## src/rtl/axi_lite_hash_slave_if.sv

```systemverilog
// AXI4-Lite bus bundle between the system interconnect and the hash slave front-end.
// The master modport is the interconnect side; the slave modport is the register block.
interface axi_lite_hash_slave_if #(
    parameter int AXI_DATA_WIDTH = 32,
    parameter int AXI_ADDR_WIDTH = 5
);
    logic                          AWVALID;
    logic [AXI_ADDR_WIDTH-1:0]     AWADDR;
    logic [2:0]                    AWPROT;
    logic                          AWREADY;
    logic                          WVALID;
    logic [AXI_DATA_WIDTH-1:0]     WDATA;
    logic [AXI_DATA_WIDTH/8-1:0]   WSTRB;
    logic                          WREADY;
    logic                          BVALID;
    logic [1:0]                    BRESP;
    logic                          BREADY;
    logic                          ARVALID;
    logic [AXI_ADDR_WIDTH-1:0]     ARADDR;
    logic [2:0]                    ARPROT;
    logic                          ARREADY;
    logic                          RVALID;
    logic [AXI_DATA_WIDTH-1:0]     RDATA;
    logic [1:0]                    RRESP;
    logic                          RREADY;

    modport master (
        output AWVALID, AWADDR, AWPROT, input AWREADY,
        output WVALID, WDATA, WSTRB, input WREADY,
        input BVALID, BRESP, output BREADY,
        output ARVALID, ARADDR, ARPROT, input ARREADY,
        input RVALID, RDATA, RRESP, output RREADY
    );

    modport slave (
        input AWVALID, AWADDR, AWPROT, output AWREADY,
        input WVALID, WDATA, WSTRB, output WREADY,
        output BVALID, BRESP, input BREADY,
        input ARVALID, ARADDR, ARPROT, output ARREADY,
        output RVALID, RDATA, RRESP, input RREADY
    );
endinterface

```

## src/rtl/axi_lite_hash_slave.sv

```systemverilog
// AXI4-Lite register front-end for the hash table core: KEY/DATA/CMD/STATUS/RESULT
// registers mapped onto a valid/ready command port and a single-beat response port.
module axi_lite_hash_slave #(
    parameter int KEY_WIDTH      = 32,
    parameter int DATA_WIDTH     = 32,
    parameter int AXI_DATA_WIDTH = 32,
    parameter int AXI_ADDR_WIDTH = 5
) (
    input  logic                   clk,
    input  logic                   rst_n,
    axi_lite_hash_slave_if.slave   s_axi,
    output logic                   tbl_req_valid,
    input  logic                   tbl_req_ready,
    output logic [1:0]             tbl_req_op,
    output logic [KEY_WIDTH-1:0]   tbl_req_key,
    output logic [DATA_WIDTH-1:0]  tbl_req_data,
    input  logic                   tbl_rsp_valid,
    input  logic                   tbl_rsp_hit,
    input  logic                   tbl_rsp_err,
    input  logic [DATA_WIDTH-1:0]  tbl_rsp_data
);
    localparam int STRB_WIDTH = AXI_DATA_WIDTH / 8;
    localparam logic [1:0] RESP_OKAY   = 2'b00;
    localparam logic [1:0] RESP_SLVERR = 2'b10;
    localparam logic [1:0] OP_LOOKUP   = 2'd2;

    typedef enum logic [1:0] {ST_IDLE, ST_REQ, ST_WAIT} state_t;
    state_t state_q, state_d;

    logic                       ready_en;
    logic                       aw_full, w_full;
    logic [AXI_ADDR_WIDTH-1:0]  aw_addr;
    logic [AXI_DATA_WIDTH-1:0]  w_data;
    logic [STRB_WIDTH-1:0]      w_strb;
    logic [AXI_DATA_WIDTH-1:0]  key_reg, data_reg;
    logic [DATA_WIDTH-1:0]      result_reg;
    logic                       done_q, hit_q, err_q;
    logic                       bvalid_q, rvalid_q;
    logic [1:0]                 bresp_q, rresp_q;
    logic [AXI_DATA_WIDTH-1:0]  rdata_q;

    logic                       busy, commit, key_we, data_we, cmd_launch;
    logic [1:0]                 wr_resp;
    logic                       aw_hs, w_hs, ar_hs, req_hs, rsp_take;
    logic [AXI_DATA_WIDTH-1:0]  status_word, rd_data_d;
    logic [1:0]                 rd_resp_d;
    logic                       unused_bits;

    // Ready outputs stay low during reset and for the first edge after release.
    assign s_axi.AWREADY = ready_en & ~aw_full;
    assign s_axi.WREADY  = ready_en & ~w_full;
    assign s_axi.ARREADY = ready_en & ~rvalid_q;
    assign s_axi.BVALID  = bvalid_q;
    assign s_axi.BRESP   = bresp_q;
    assign s_axi.RVALID  = rvalid_q;
    assign s_axi.RRESP   = rresp_q;
    assign s_axi.RDATA   = rdata_q;

    assign aw_hs    = s_axi.AWVALID & s_axi.AWREADY;
    assign w_hs     = s_axi.WVALID & s_axi.WREADY;
    assign ar_hs    = s_axi.ARVALID & s_axi.ARREADY;
    assign busy     = (state_q != ST_IDLE);
    assign commit   = aw_full & w_full & ~bvalid_q;
    assign req_hs   = (state_q == ST_REQ) & tbl_req_ready;
    assign rsp_take = (state_q == ST_WAIT) & tbl_rsp_valid;
    assign tbl_req_valid = (state_q == ST_REQ);
    assign status_word   = AXI_DATA_WIDTH'({err_q, hit_q, done_q, busy});
    assign unused_bits   = ^{s_axi.AWPROT, s_axi.ARPROT, aw_addr, s_axi.ARADDR};

    function automatic logic [AXI_DATA_WIDTH-1:0] merge_bytes(
        input logic [AXI_DATA_WIDTH-1:0] old_val,
        input logic [AXI_DATA_WIDTH-1:0] new_val,
        input logic [STRB_WIDTH-1:0]     strb
    );
        logic [AXI_DATA_WIDTH-1:0] res;
        res = old_val;
        for (int i = 0; i < STRB_WIDTH; i++) begin
            if (strb[i]) res[8*i +: 8] = new_val[8*i +: 8];
        end
        return res;
    endfunction

    // Decode the committing write; a busy unit rejects any CMD write outright.
    always_comb begin
        wr_resp    = RESP_OKAY;
        key_we     = 1'b0;
        data_we    = 1'b0;
        cmd_launch = 1'b0;
        if (commit) begin
            case (aw_addr[4:2])
                3'd0: key_we = 1'b1;
                3'd1: data_we = 1'b1;
                3'd2: begin
                    if (busy) wr_resp = RESP_SLVERR;
                    else if (w_strb[0] && (w_data[1:0] != 2'd0)) cmd_launch = 1'b1;
                end
                default: wr_resp = RESP_SLVERR;
            endcase
        end
    end

    always_comb begin
        rd_data_d = '0;
        rd_resp_d = RESP_OKAY;
        case (s_axi.ARADDR[4:2])
            3'd0: rd_data_d = key_reg;
            3'd1: rd_data_d = data_reg;
            3'd2: rd_data_d = '0;
            3'd3: rd_data_d = status_word;
            3'd4: rd_data_d = AXI_DATA_WIDTH'(result_reg);
            default: rd_resp_d = RESP_SLVERR;
        endcase
    end

    always_comb begin
        state_d = state_q;
        case (state_q)
            ST_IDLE: if (cmd_launch) state_d = ST_REQ;
            ST_REQ:  if (tbl_req_ready) state_d = ST_WAIT;
            ST_WAIT: if (tbl_rsp_valid) state_d = ST_IDLE;
            default: state_d = ST_IDLE;
        endcase
    end

    always_ff @(posedge clk or negedge rst_n) begin
        if (!rst_n) state_q <= ST_IDLE;
        else        state_q <= state_d;
    end

    // AW/W holding registers and the B channel; a new commit waits for the B handshake.
    always_ff @(posedge clk or negedge rst_n) begin
        if (!rst_n) begin
            ready_en <= 1'b0;
            aw_full  <= 1'b0;
            w_full   <= 1'b0;
            aw_addr  <= '0;
            w_data   <= '0;
            w_strb   <= '0;
            bvalid_q <= 1'b0;
            bresp_q  <= RESP_OKAY;
        end else begin
            ready_en <= 1'b1;
            if (aw_hs) begin
                aw_full <= 1'b1;
                aw_addr <= s_axi.AWADDR;
            end else if (commit) begin
                aw_full <= 1'b0;
            end
            if (w_hs) begin
                w_full <= 1'b1;
                w_data <= s_axi.WDATA;
                w_strb <= s_axi.WSTRB;
            end else if (commit) begin
                w_full <= 1'b0;
            end
            if (commit) begin
                bvalid_q <= 1'b1;
                bresp_q  <= wr_resp;
            end else if (s_axi.BREADY) begin
                bvalid_q <= 1'b0;
            end
        end
    end

    always_ff @(posedge clk or negedge rst_n) begin
        if (!rst_n) begin
            rvalid_q <= 1'b0;
            rdata_q  <= '0;
            rresp_q  <= RESP_OKAY;
        end else if (ar_hs) begin
            rvalid_q <= 1'b1;
            rdata_q  <= rd_data_d;
            rresp_q  <= rd_resp_d;
        end else if (s_axi.RREADY) begin
            rvalid_q <= 1'b0;
        end
    end

    // Register file, request snapshot and status flags owned by the command sequence.
    always_ff @(posedge clk or negedge rst_n) begin
        if (!rst_n) begin
            key_reg      <= '0;
            data_reg     <= '0;
            result_reg   <= '0;
            done_q       <= 1'b0;
            hit_q        <= 1'b0;
            err_q        <= 1'b0;
            tbl_req_op   <= 2'd0;
            tbl_req_key  <= '0;
            tbl_req_data <= '0;
        end else begin
            if (key_we)  key_reg  <= merge_bytes(key_reg, w_data, w_strb);
            if (data_we) data_reg <= merge_bytes(data_reg, w_data, w_strb);
            if (cmd_launch) begin
                tbl_req_op   <= w_data[1:0];
                tbl_req_key  <= key_reg[KEY_WIDTH-1:0];
                tbl_req_data <= data_reg[DATA_WIDTH-1:0];
                done_q       <= 1'b0;
                hit_q        <= 1'b0;
                err_q        <= 1'b0;
            end
            if (rsp_take && !req_hs) begin
                done_q <= 1'b1;
                hit_q  <= tbl_rsp_hit;
                err_q  <= tbl_rsp_err;
                if (tbl_req_op == OP_LOOKUP && tbl_rsp_hit) result_reg <= tbl_rsp_data;
            end
        end
    end
endmodule
```

## src/flat_wrapper.sv

```systemverilog
// flat-port wrapper written by rule: the top's interface ports become plain ports
module axi_lite_hash_slave_flat 
#(
    parameter int KEY_WIDTH      = 32,
    parameter int DATA_WIDTH     = 32,
    parameter int AXI_DATA_WIDTH = 32,
    parameter int AXI_ADDR_WIDTH = 5
)
  (clk, rst_n, tbl_req_valid, tbl_req_ready, tbl_req_op, tbl_req_key, tbl_req_data, tbl_rsp_valid, tbl_rsp_hit, tbl_rsp_err, tbl_rsp_data, s_axi_AWVALID, s_axi_AWADDR, s_axi_AWPROT, s_axi_AWREADY, s_axi_WVALID, s_axi_WDATA, s_axi_WSTRB, s_axi_WREADY, s_axi_BVALID, s_axi_BRESP, s_axi_BREADY, s_axi_ARVALID, s_axi_ARADDR, s_axi_ARPROT, s_axi_ARREADY, s_axi_RVALID, s_axi_RDATA, s_axi_RRESP, s_axi_RREADY);
  axi_lite_hash_slave_if #(.AXI_DATA_WIDTH(AXI_DATA_WIDTH), .AXI_ADDR_WIDTH(AXI_ADDR_WIDTH)) s_axi_i ();
  input  logic clk;
  input  logic rst_n;
  output logic tbl_req_valid;
  input  logic tbl_req_ready;
  output logic [1:0] tbl_req_op;
  output logic [KEY_WIDTH-1:0] tbl_req_key;
  output logic [DATA_WIDTH-1:0] tbl_req_data;
  input  logic tbl_rsp_valid;
  input  logic tbl_rsp_hit;
  input  logic tbl_rsp_err;
  input  logic [DATA_WIDTH-1:0] tbl_rsp_data;
  input wire logic [$bits(s_axi_i.AWVALID)-1:0] s_axi_AWVALID;
  input wire logic [$bits(s_axi_i.AWADDR)-1:0] s_axi_AWADDR;
  input wire logic [$bits(s_axi_i.AWPROT)-1:0] s_axi_AWPROT;
  output wire logic [$bits(s_axi_i.AWREADY)-1:0] s_axi_AWREADY;
  input wire logic [$bits(s_axi_i.WVALID)-1:0] s_axi_WVALID;
  input wire logic [$bits(s_axi_i.WDATA)-1:0] s_axi_WDATA;
  input wire logic [$bits(s_axi_i.WSTRB)-1:0] s_axi_WSTRB;
  output wire logic [$bits(s_axi_i.WREADY)-1:0] s_axi_WREADY;
  output wire logic [$bits(s_axi_i.BVALID)-1:0] s_axi_BVALID;
  output wire logic [$bits(s_axi_i.BRESP)-1:0] s_axi_BRESP;
  input wire logic [$bits(s_axi_i.BREADY)-1:0] s_axi_BREADY;
  input wire logic [$bits(s_axi_i.ARVALID)-1:0] s_axi_ARVALID;
  input wire logic [$bits(s_axi_i.ARADDR)-1:0] s_axi_ARADDR;
  input wire logic [$bits(s_axi_i.ARPROT)-1:0] s_axi_ARPROT;
  output wire logic [$bits(s_axi_i.ARREADY)-1:0] s_axi_ARREADY;
  output wire logic [$bits(s_axi_i.RVALID)-1:0] s_axi_RVALID;
  output wire logic [$bits(s_axi_i.RDATA)-1:0] s_axi_RDATA;
  output wire logic [$bits(s_axi_i.RRESP)-1:0] s_axi_RRESP;
  input wire logic [$bits(s_axi_i.RREADY)-1:0] s_axi_RREADY;
  assign s_axi_i.AWVALID = s_axi_AWVALID;
  assign s_axi_i.AWADDR = s_axi_AWADDR;
  assign s_axi_i.AWPROT = s_axi_AWPROT;
  assign s_axi_AWREADY = s_axi_i.AWREADY;
  assign s_axi_i.WVALID = s_axi_WVALID;
  assign s_axi_i.WDATA = s_axi_WDATA;
  assign s_axi_i.WSTRB = s_axi_WSTRB;
  assign s_axi_WREADY = s_axi_i.WREADY;
  assign s_axi_BVALID = s_axi_i.BVALID;
  assign s_axi_BRESP = s_axi_i.BRESP;
  assign s_axi_i.BREADY = s_axi_BREADY;
  assign s_axi_i.ARVALID = s_axi_ARVALID;
  assign s_axi_i.ARADDR = s_axi_ARADDR;
  assign s_axi_i.ARPROT = s_axi_ARPROT;
  assign s_axi_ARREADY = s_axi_i.ARREADY;
  assign s_axi_RVALID = s_axi_i.RVALID;
  assign s_axi_RDATA = s_axi_i.RDATA;
  assign s_axi_RRESP = s_axi_i.RRESP;
  assign s_axi_i.RREADY = s_axi_RREADY;
  axi_lite_hash_slave #(.KEY_WIDTH(KEY_WIDTH), .DATA_WIDTH(DATA_WIDTH), .AXI_DATA_WIDTH(AXI_DATA_WIDTH), .AXI_ADDR_WIDTH(AXI_ADDR_WIDTH)) u_core (.clk(clk), .rst_n(rst_n), .s_axi(s_axi_i), .tbl_req_valid(tbl_req_valid), .tbl_req_ready(tbl_req_ready), .tbl_req_op(tbl_req_op), .tbl_req_key(tbl_req_key), .tbl_req_data(tbl_req_data), .tbl_rsp_valid(tbl_rsp_valid), .tbl_rsp_hit(tbl_rsp_hit), .tbl_rsp_err(tbl_rsp_err), .tbl_rsp_data(tbl_rsp_data));
endmodule
```

## config.mk

```make
export PLATFORM = asap7
export DESIGN_NAME = axi_lite_hash_slave_flat
export DESIGN_NICKNAME = d
export VERILOG_FILES = /design/src/rtl/axi_lite_hash_slave_if.sv /design/src/rtl/axi_lite_hash_slave.sv /design/src/flat_wrapper.sv
export SDC_FILE = /design/constraint.sdc
export NUM_CORES = 1
export LEC_CHECK = 0
export ABC_AREA = 1
export BUFFER_PORTS_ARGS = -buffer_cell BUFx2_ASAP7_75t_R
export CAP_MARGIN = 20
export CORE_MARGIN = 2
export CORE_UTILIZATION = 59
export CORNER = BC
export CTS_BUF_LIST = BUFx4_ASAP7_75t_R
export CTS_CLUSTER_DIAMETER = 25
export DETAILED_ROUTE_END_ITERATION = 10
export GPL_TIMING_DRIVEN = 1
export PLACE_DENSITY_LB_ADDON = 0.2
export SLEW_MARGIN = 20
export SYNTH_ARGS = -nofsm -noshare
export SYNTH_HDL_FRONTEND = slang
export SYNTH_SLANG_ARGS = --single-unit
```

## constraint.sdc

```tcl
# times in ps, capacitances in fF
create_clock -name clk -period 230 [get_ports clk]
set_input_delay 46 -clock clk [delete_from_list [all_inputs] [get_ports clk]]
set_output_delay 46 -clock clk [all_outputs]
set_load 5 [all_outputs]
```

==> impl_results.md, run 1 <==
* Status: finished clean
* Power share of the clock group at 0.219
* TritonCTS clock tree: done
* Drt via density at 6.58
* Setup violations, final at 0
* Share of cells above drive strength 1 at 0.266
* Synth area leaders: DFFASRHQNx1 (53%), OAI21x1 (15%), INVx1 (6.4%)
* Grt M3 use at 0.224
* CTS Buffer Depth at 3
* Clk Latency, worst-skew pair at 69 ps
* Tcrit/Tclk final at 0.949
* Fmax at 4580 MHz
* Post-synthesis xor/xnor area fraction at 0
* Clk slew on worst S/H paths at between 10 and 15 ps
* Synth Instances at roughly 1200
* Synth top area share at 0.531
* Setup slack after layout at 11.8 ps
* Final WL at roughly 4.0 mm
* Vias in the first global route at between 10000 and 15000
* M2 usage at 0.236
* DIE HEIGHT at 21.2 µm
* Final hold violation count at 0
* Synth unique cells at 24
* Num rows at 63
* Commonest non-fill, non-tap cells in the layout: BUFx2 (304), INVx1 (255), TIEHIx1 (246)
* Area leader, netlist: DFFASRHQNx1
* Worst hold stages at 3
* Hold WC Path Type: input pin to flip-flop
* Max_cap viols at 0
* Power density over the cells at 22800 nW/µm²
* RSZ-0062 raised after global routing: false
* Area Overhead vs Synth at 23.8%
* Yosys warns at 1
* Worst slew pin tran at just under 100 ps
* Crit path DAT at between 150 and 200 ps
* FF+latch count, synth at around 250
* Post-synthesis simple-gate area fraction at 0.130
* Final core utilization at 0.743
* Slew margin rel. at 0.695
* DR DRC count at 0
* Crit. End Element: output port
* Fin area at 216 µm²
* Fin. max-slew vios at 0
* Sequential power share at 0.414
* Area of the multi-input gates at 65.0 µm²
* R2R cell count at 6
* Sw power at between 2 and 2.5 mW
* Data required, critical path at between 150 and 200 ps
* WL per Instance at roughly 2.1 µm
* Pint at 2.90 mW
* Comb power frac at 0.367
* DP HPWL at 2.86 mm
* Fin Clk Skew at ~4.1 ps
* Sequential area share after synthesis at 0.531
* Grt ovf at 0
* Largest family of logic cells by synthesized area: compound AO/OA/AOI/OAI gates
* DIE AREA at 450 µm²
* First-pass GRT wire length at 6.32 mm
* Compound-cell area share of the yosys netlist at 0.241
* Post_cts resized at 0
* Vias at about 12000
* Synthesized area per cell at roughly 0.15 µm²
* Final GP Congestion at 0.561
* CTS Buf Count at 41
* Port bufs at 190
* ANT nets after route at 0
* Cell area after synthesis at ~170 µm²
* CORE AREA at ~290 µm²
* LEAKAGE at between 90 and 100 nW
* Largest net degree at the start of global routing at 64
* Die Wd at between 20 and 25 µm
* Clock Sinks at approximately 250
* Starting density of the core at 0.600
* TNS Setup at 0 ps
* Post-layout min period at between 200 and 250 ps
* NumNets Final at approximately 1800
* Fill cells at around 1400
* Initial DRC Count at 330
* Worst Path Max Fanout at 3
* Setup Crit Path Kind: flip-flop to output port
* H-tree depth at 2
* Element type at the critical path start: flip-flop
* DP Area at roughly 200 µm²
* Reg area at 92.9 µm²
* CTS Root Cell: BUFx4
* Overall Power at between 4 and 5 mW
* I/O pin total at ~200
* Switching share of total power at 0.412
* Total track usage at 0.108
* Most common cell after layout, fill and taps aside: BUFx2
* Diodes inserted at 0
* Adder-cell share of the synthesized area at 0
* M4 Use GR at 0.0382
* DRT Pass-1 Iters at 4
* Most used routing layer: M2
* Dpl ws at roughly 26 ps
* Worst VDD drop at about 8.1 mV
[layer usage]
layer | wire length (µm) | share of wire
M5 | 170 | 0.042
M2 | 1290 | 0.32
M3 | 2010 | 0.50
M7 | 0 | 0
M4 | 535 | 0.13
M6 | 0 | 0
[logic make-up (layout without fill, tap and decap cells)]
group / after synthesis / in the layout
AOI/OAI and AO/OA: 370 / 370
buffers and inverters: 322 / 665
and+or+nand+nor: 232 / 232
DFF: 245 / 245
other: 2 / 248
[final cells by class]
| class | count | area share |
|---|---|---|
| flip-flops and latches | 245 | 0.429 |
| inverters | 261 | 0.0534 |
| clock inverters | 4 | 0.00108 |
| clock buffers | 52 | 0.0245 |
| multi-input cells | 602 | 0.300 |
| repair buffers | 348 | 0.125 |
| tie cells | 248 | 0.0501 |
| well taps | 126 | 0.0170 |
[synth_stat cells]
| master | n |
|---|---|
| AOI21x1 | 32 |
| NOR3x1 | 6 |
| DFFASRHQNx1 | 245 |
| INVx1 | 255 |
| NAND2x2 | 16 |
| NOR3x2 | 1 |
| OAI21x1 | 231 |
| AND3x1 | 42 |
| OA21x2 | 33 |
| AO21x1 | 46 |
| INVx2 | 4 |
| TIEHIx1 | 1 |
| BUFx2 | 34 |
| NAND2x1 | 100 |
| BUFx6f | 8 |
| AOI22x1 | 28 |
| NAND3x1 | 6 |
| TIELOx1 | 1 |
| INVx3 | 1 |
| NOR2x2 | 6 |
| NOR2x1 | 55 |
| INVx4 | 1 |
| BUFx3 | 15 |
| BUFx4f | 4 |
[final timing paths]
check / to / slack, ps / start
hold / removal: u_core.state_q[1] / 4 / tbl_req_ready
setup reg to reg: u_core.data_reg[2] / 16 / u_core.s_axi.BVALID
max in group asynchronous: u_core.s_axi.RDATA[24] / 182 / rst_n
setup / recovery: s_axi_WREADY / 12 / u_core.w_full
hold reg to reg: u_core.key_reg[22] / 34 / u_core.w_data[22]
min in group asynchronous: u_core.key_reg[10] / 7 / rst_n
[metrics by stage]
| step | std cells | hold slack [ps] |
|---|---|---|
| global route | 1886 | 0.555 |
| finish | 1886 | 3.66 |
| detailed placement | 1712 | 37.5 |
| global placement | 1712 | 37.1 |
| floorplan | 1417 | 29.1 |
| CTS | 1881 | 0.204 |
[worst max-delay path, stage by stage, from the launching register on]
cell and delay [ps]:
DFFASRHQNx1 45, INVx1 19, NOR2x1 15, BUFx2 24
[power groups by stage]
stage,registers [mW],clock network (mW),logic [mW]
2_1_floorplan,2.02,0,1.39
4_1_cts,2.04,1.08,1.80
5_1_grt,2.06,1.14,1.90
3_5_place_dp,2.08,0,1.74
6_report,2.04,1.08,1.81
3_3_place_gp,2.07,0,1.72
[repair_timing]
action | in CTS | in global routing
hold endpoints to repair | 102 | 3
pin swaps | 0 | 0
hold buffers | 112 | 3
endpoints found under the setup margin | 1 | 1
setup buffers | 1 | 2
Power figures use the tool's default switching activity.
==> run 2: changes to the inputs <==
--- a/config.mk
+++ b/config.mk
@@ -8,7 +8,8 @@
 export ABC_AREA = 1
 export BUFFER_PORTS_ARGS = -buffer_cell BUFx2_ASAP7_75t_R
 export CAP_MARGIN = 20
-export CORE_MARGIN = 2
+export CORE_ASPECT_RATIO = 1.75
+export CORE_MARGIN = 0.5
 export CORE_UTILIZATION = 59
 export CORNER = BC
 export CTS_BUF_LIST = BUFx4_ASAP7_75t_R
==> impl_results.md, run 2 (synthesis results as in run 1) <==
* Status: finished clean (unchanged)
* CTS Root Cell: BUFx4 (unchanged)
* Hold slack at 5.18 ps (was 3.66 ps)
* TritonCTS clock tree: done (unchanged)
* Largest net degree at the start of global routing at 49 (was 64)
* Setup violations, final at 0 (unchanged)
* DP HPWL at 2.58 mm (was 2.86 mm)
* DRT Pass-1 Iters at 4 (unchanged)
* Final GP Congestion at 0.567 (was 0.561)
* WL per Instance at 1.93 µm (was 2.12 µm)
* Clk slew on worst S/H paths at 14 ps (was 13 ps)
* Commonest non-fill, non-tap cells in the layout: BUFx2 (308), INVx1 (254), TIEHIx1 (246) (was BUFx2 (304), INVx1 (255), TIEHIx1 (246))
* Worst VDD drop at 6.49 mV (was 8.11 mV)
* Fin Clk Skew at 6.12 ps (was 4.09 ps)
* Total track usage at 0.142 (was 0.108)
* TNS Setup at 0 ps (unchanged)
* Die Wd at 14.0 µm (was 21.2 µm)
* CTS Buffer Depth at 3 (unchanged)
* Power density over the cells at 23000 nW/µm² (was 22800 nW/µm²)
* Port bufs at 190 (unchanged)
* Final WL at 3.75 mm (was 4.01 mm)
* CTS Buf Count at 38 (was 41)
* ANT nets after route at 0 (unchanged)
* Drt via density at 6.34 (was 6.58)
* NumNets Final at 1844 (was 1842)
* DR DRC count at 0 (unchanged)
* Data required, critical path at 184 ps (about the same)
* Clk Latency, worst-skew pair at 71 ps (was 69 ps)
* Fin. max-slew vios at 0 (unchanged)
* Final hold violation count at 0 (unchanged)
* Most common cell after layout, fill and taps aside: BUFx2 (unchanged)
* Crit. End Element: output port (unchanged)
* Overall Power at 5.02 mW (was 4.93 mW)
* Worst slew pin tran at 88.6 ps (was 97.5 ps)
* Max_cap viols at 0 (unchanged)
* Final core utilization at 0.744 (was 0.743)
* Tcrit/Tclk final at 0.987 (was 0.949)
* I/O pin total at 203 (unchanged)
* Setup Crit Path Kind: flip-flop to output port (unchanged)
* Starting density of the core at 0.594 (was 0.600)
* Num rows at 84 (was 63)
* H-tree depth at 2 (unchanged)
* Crit path DAT at 181 ps (was 172 ps)
* Worst Path Max Fanout at 4 (was 3)
* Vias at 12300 (was 12400)
* Area Overhead vs Synth at 25.1% (was 23.8%)
* DIE AREA at 333 µm² (was 450 µm²)
* Clock Sinks at 245 (unchanged)
* Grt ovf at 0 (unchanged)
* Fmax at 4410 MHz (was 4580 MHz)
* Slew margin rel. at 0.723 (was 0.695)
* Initial DRC Count at 225 (was 330)
* Vias in the first global route at 11800 (about the same)
* CORE AREA at 294 µm² (was 291 µm²)
* First-pass GRT wire length at 5.97 mm (was 6.32 mm)
* DIE HEIGHT at 23.8 µm (was 21.2 µm)
* Element type at the critical path start: flip-flop (unchanged)
* Diodes inserted at 0 (unchanged)
* Post-layout min period at 227 ps (was 218 ps)
* Share of cells above drive strength 1 at 0.272 (was 0.266)
* LEAKAGE at 99.8 nW (was 99.2 nW)
* Hold WC Path Type: input pin to asynchronous set/reset pin (was input pin to flip-flop)
[run 2: changes by cell type in the layout (fill, tap and decap cells not counted)]
cell	delta
BUFx4	+8
BUFx2	+4
BUFx6f	+2
BUFx24	-1
INVx1	-1
INVx2	+1
[run 2: critical path, stage by stage (launching register included)]
cell         delay [ps]
DFFASRHQNx1          50
INVx2                15
NOR2x1               18
BUFx2                25
[run 2: stage by stage]
step / area [µm²] / worst slack, ps / cells
after floorplan: 186 / 41.4 / 1417
after global placement: 203 / 27.0 / 1756
after detailed placement: 203 / 25.5 / 1756
after CTS: 218 / 3.44 / 1937
after global routing: 219 / -3.50 / 1941
final: 219 / 3.10 / 1941
[run 2: final timing paths]
check / startpoint / end / slack, ps / cells past startpoint
setup / recovery: u_core.w_full / s_axi_WREADY / 3 / 3
hold / removal: rst_n / u_core.w_data[8] / 5 / 3
setup reg to reg: u_core.w_full / u_core.data_reg[10] / 18 / 6
hold reg to reg: u_core.w_data[6] / u_core.key_reg[6] / 35 / 1
max in group asynchronous: rst_n / u_core.tbl_req_key[15] / 156 / 4
min in group clk: tbl_req_ready / u_core.state_q[0] / 7 / 4
[run 2: per-layer routing]
metal / wire [µm] / vias up / track usage
M1: - / 4570 / -
M2: 1100 / 6750 / 0.309
M3: 2100 / 867 / 0.324
M4: 434 / 126 / 0.0271
M5: 113 / 0 / 0.0324
M6: 0 / 0 / 0
M7: 0 / - / 0
[run 2: cell type report]
type / count / area [µm²]
Clock buffer: 60 / 6.12
Clock inverter: 4 / 0.233
Fill cell: 1496 / 75.3
Inverter: 261 / 11.6
Multi-Input combinational cell: 602 / 65.0
Sequential cell: 245 / 92.9
Tap cell: 168 / 4.90
Tie cell: 248 / 10.8
Timing Repair Buffer: 353 / 27.1
[run 2: timing repair]
item | CTS | global route
gates resized for setup | 0 | 1
hold buffers | 116 | 3
setup endpoints to repair | 1 | 2
hold endpoints to repair | 121 | 3
setup buffers | 1 | 1
[run 2: power by group]
| part | switching [mW] | leakage [nW] | internal (mW) | total (mW) |
|---|---|---|---|---|
| registers | 0.294 | 26.0 | 1.74 | 2.03 |
| clock network | 0.553 | 4.70 | 0.620 | 1.17 |
| logic | 1.20 | 69.1 | 0.620 | 1.82 |
| total | 2.05 | 99.8 | 2.98 | 5.02 |
==> run 3: changes to the inputs <==
--- a/config.mk
+++ b/config.mk
@@ -8,7 +8,7 @@
 export ABC_AREA = 1
 export BUFFER_PORTS_ARGS = -buffer_cell BUFx2_ASAP7_75t_R
 export CAP_MARGIN = 20
-export CORE_ASPECT_RATIO = 1.75
+export CORE_ASPECT_RATIO = 0.75
 export CORE_MARGIN = 0.5
 export CORE_UTILIZATION = 59
 export CORNER = BC
@@ -21,3 +21,4 @@
 export SYNTH_ARGS = -nofsm -noshare
 export SYNTH_HDL_FRONTEND = slang
 export SYNTH_SLANG_ARGS = --single-unit
+export TNS_END_PERCENT = 5
==> impl_results.md, run 3 (synthesis results as in run 1) <==
* Status: finished clean (unchanged)
* Placed cell count at 1702 (was 1756)
* Sw power at 2.05 mW (about the same)
* Crit path DAT at 171 ps (was 181 ps)
* Initial DRC Count at 256 (was 225)
* R2R cell count at 6 (unchanged)
* Hold Path Sink: u_core.err_q
* Share of cells above drive strength 1 at 0.270 (was 0.272)
* Starting density of the core at 0.594 (about the same)
* Most common cell after layout, fill and taps aside: BUFx2 (unchanged)
* Num rows at 55 (was 84)
* Fin area at 217 µm² (was 219 µm²)
* TNS Setup at 0 ps (unchanged)
* Setup Crit Path Kind: flip-flop to output port (unchanged)
* First-pass GRT wire length at 5.90 mm (was 5.97 mm)
* Vias in the first global route at 11700 (was 11800)
* Worst hold stages at 4
* Comb power frac at 0.360 (was 0.362)
* Data required, critical path at 184 ps (about the same)
* Slew margin rel. at 0.716 (was 0.723)
* HP Start: tbl_rsp_err
* ANT nets after route at 0 (unchanged)
* Max_cap viols at 0 (unchanged)
* Pint at 2.93 mW (was 2.98 mW)
* Worst R2R Setup Slack at 17 ps (was 18 ps)
* DIE AREA at 332 µm² (was 333 µm²)
* Post-layout min period at 217 ps (was 227 ps)
* Post_cts resized at 0 (unchanged)
* Fin. max-slew vios at 0 (unchanged)
* Clock Sinks at 245 (unchanged)
* Final hold violation count at 0 (unchanged)
* Fin Clk Skew at 4.84 ps (was 6.12 ps)
* Overall Power at 4.98 mW (was 5.02 mW)
* CTS Buf Count at 41 (was 38)
* Switching share of total power at 0.412 (was 0.407)
* Non-Filler Instances at 1880 (was 1941)
* Largest net degree at the start of global routing at 37 (was 49)
* Worst flop-to-flop path endpoint: u_core.tbl_req_key[29] (was u_core.data_reg[10])
* DP HPWL at 2.62 mm (was 2.58 mm)
* DR DRC count at 0 (unchanged)
* Area Overhead vs Synth at 24.0% (was 25.1%)
* RSZ-0062 raised after global routing: false
* Power share of the clock group at 0.228 (was 0.233)
* Element type at the critical path start: flip-flop (unchanged)
* NumNets Final at 1847 (was 1844)
* DP Area at 202 µm² (was 203 µm²)
* Drt via density at 6.71 (was 6.34)
* Clk Latency, worst-skew pair at 71 ps (about the same)
* Die Wd at 20.9 µm (was 14.0 µm)
* Final WL at 3.75 mm (about the same)
* Grt ovf at 0 (unchanged)
* Sequential power share at 0.412 (was 0.405)
* TritonCTS clock tree: done (unchanged)
* I/O pin total at 203 (unchanged)
* Total track usage at 0.142 (about the same)
* Commonest non-fill, non-tap cells in the layout: BUFx2 (304), INVx1 (255), TIEHIx1 (246) (was BUFx2 (308), INVx1 (254), TIEHIx1 (246))
* WL per Instance at 1.99 µm (was 1.93 µm)
* DIE HEIGHT at 15.9 µm (was 23.8 µm)
* H-tree depth at 2 (unchanged)
* Port bufs at 190 (unchanged)
* Diodes inserted at 0 (unchanged)
* Hold slack at 2.74 ps (was 5.18 ps)
* Crit. End Element: output port (unchanged)
* LEAKAGE at 99.6 nW (was 99.8 nW)
* Setup slack after layout at 13.0 ps (was 3.10 ps)
* CTS Root Cell: BUFx4 (unchanged)
* Worst slew pin tran at 90.9 ps (was 88.6 ps)
* Tcrit/Tclk final at 0.944 (was 0.987)
* Clk slew on worst S/H paths at 14 ps (about the same)
* Fmax at 4610 MHz (was 4410 MHz)
* Final GP Congestion at 0.569 (was 0.567)
* Vias at 12600 (was 12300)
* Worst Path Max Fanout at 3 (was 4)
* DRT Pass-1 Iters at 4 (unchanged)
* Setup violations, final at 0 (unchanged)
* Power density over the cells at 23000 nW/µm² (about the same)
* Worst VDD drop at 6.91 mV (was 6.49 mV)
* Crit Reg-Reg Startpoint: u_core.state_q[0] (was u_core.w_full)
* Final core utilization at 0.736 (was 0.744)
* CORE AREA at 294 µm² (about the same)
* Dpl ws at 23.7 ps (was 25.5 ps)
* CTS Buffer Depth at 3 (unchanged)
* Hold WC Path Type: input pin to flip-flop (was input pin to asynchronous set/reset pin)
-- run 3: cell types whose count changed in the layout (fill, tap and decap cells not counted), sizes merged --
cell / change
BUF: -5
INV: +2
-- run 3: cell type report --
class / count / area, µm²
clock buffer: 55 / 5.61
tap: 110 / 3.21
timing repair buffer: 353 / 27.3
clock inverter: 6 / 0.365
fill: 1529 / 77.6
sequential: 245 / 92.9
multi-input combinational: 602 / 65.0
inverter: 261 / 11.5
tie: 248 / 10.8
-- run 3: worst max-delay path, cell delays in order, from the launching register on --
cell and delay [ps]:
DFFASRHQNx1 44, INVx1 18, NOR2x1 15, BUFx2 24
-- run 3: how the worst max path moves through the flow --
stage / start / endpoint / cells past startpoint
floorplan: u_core.s_axi.BVALID / u_core.tbl_req_data[18] / 7
CTS: u_core.aw_full / s_axi_AWREADY / 3
finish: u_core.w_full / s_axi_WREADY / 3
global placement: u_core.s_axi.BVALID / u_core.tbl_req_key[26] / 6
global route: u_core.w_full / s_axi_WREADY / 3
detailed placement: u_core.s_axi.BVALID / u_core.data_reg[0] / 6
-- run 3: routing by layer --
layer	vias to the layer above	wire length (µm)	share of wire	track usage
M1	4570	-	-	-
M2	6842	1250	0.33	0.358
M3	1030	1810	0.48	0.280
M4	166	575	0.15	0.0357
M5	0	108	0.029	0.0277
M6	0	0	0	0
M7	-	0	0	0
-- run 3: repair_timing --
action                                 in CTS  in global routing
hold buffers                              114                  1
setup endpoints to repair                   1                  1
endpoints found under the hold margin     110                  1
setup buffers                               1                  1
-- run 3: power groups by stage --
stage / combinational [mW] / sequential [mW] / clock, mW
5_1_grt: 1.87 / 2.07 / 1.19
4_1_cts: 1.78 / 2.05 / 1.13
2_1_floorplan: 1.39 / 2.02 / 0
3_3_place_gp: 1.70 / 2.08 / 0
3_5_place_dp: 1.72 / 2.09 / 0
6_report: 1.79 / 2.05 / 1.14
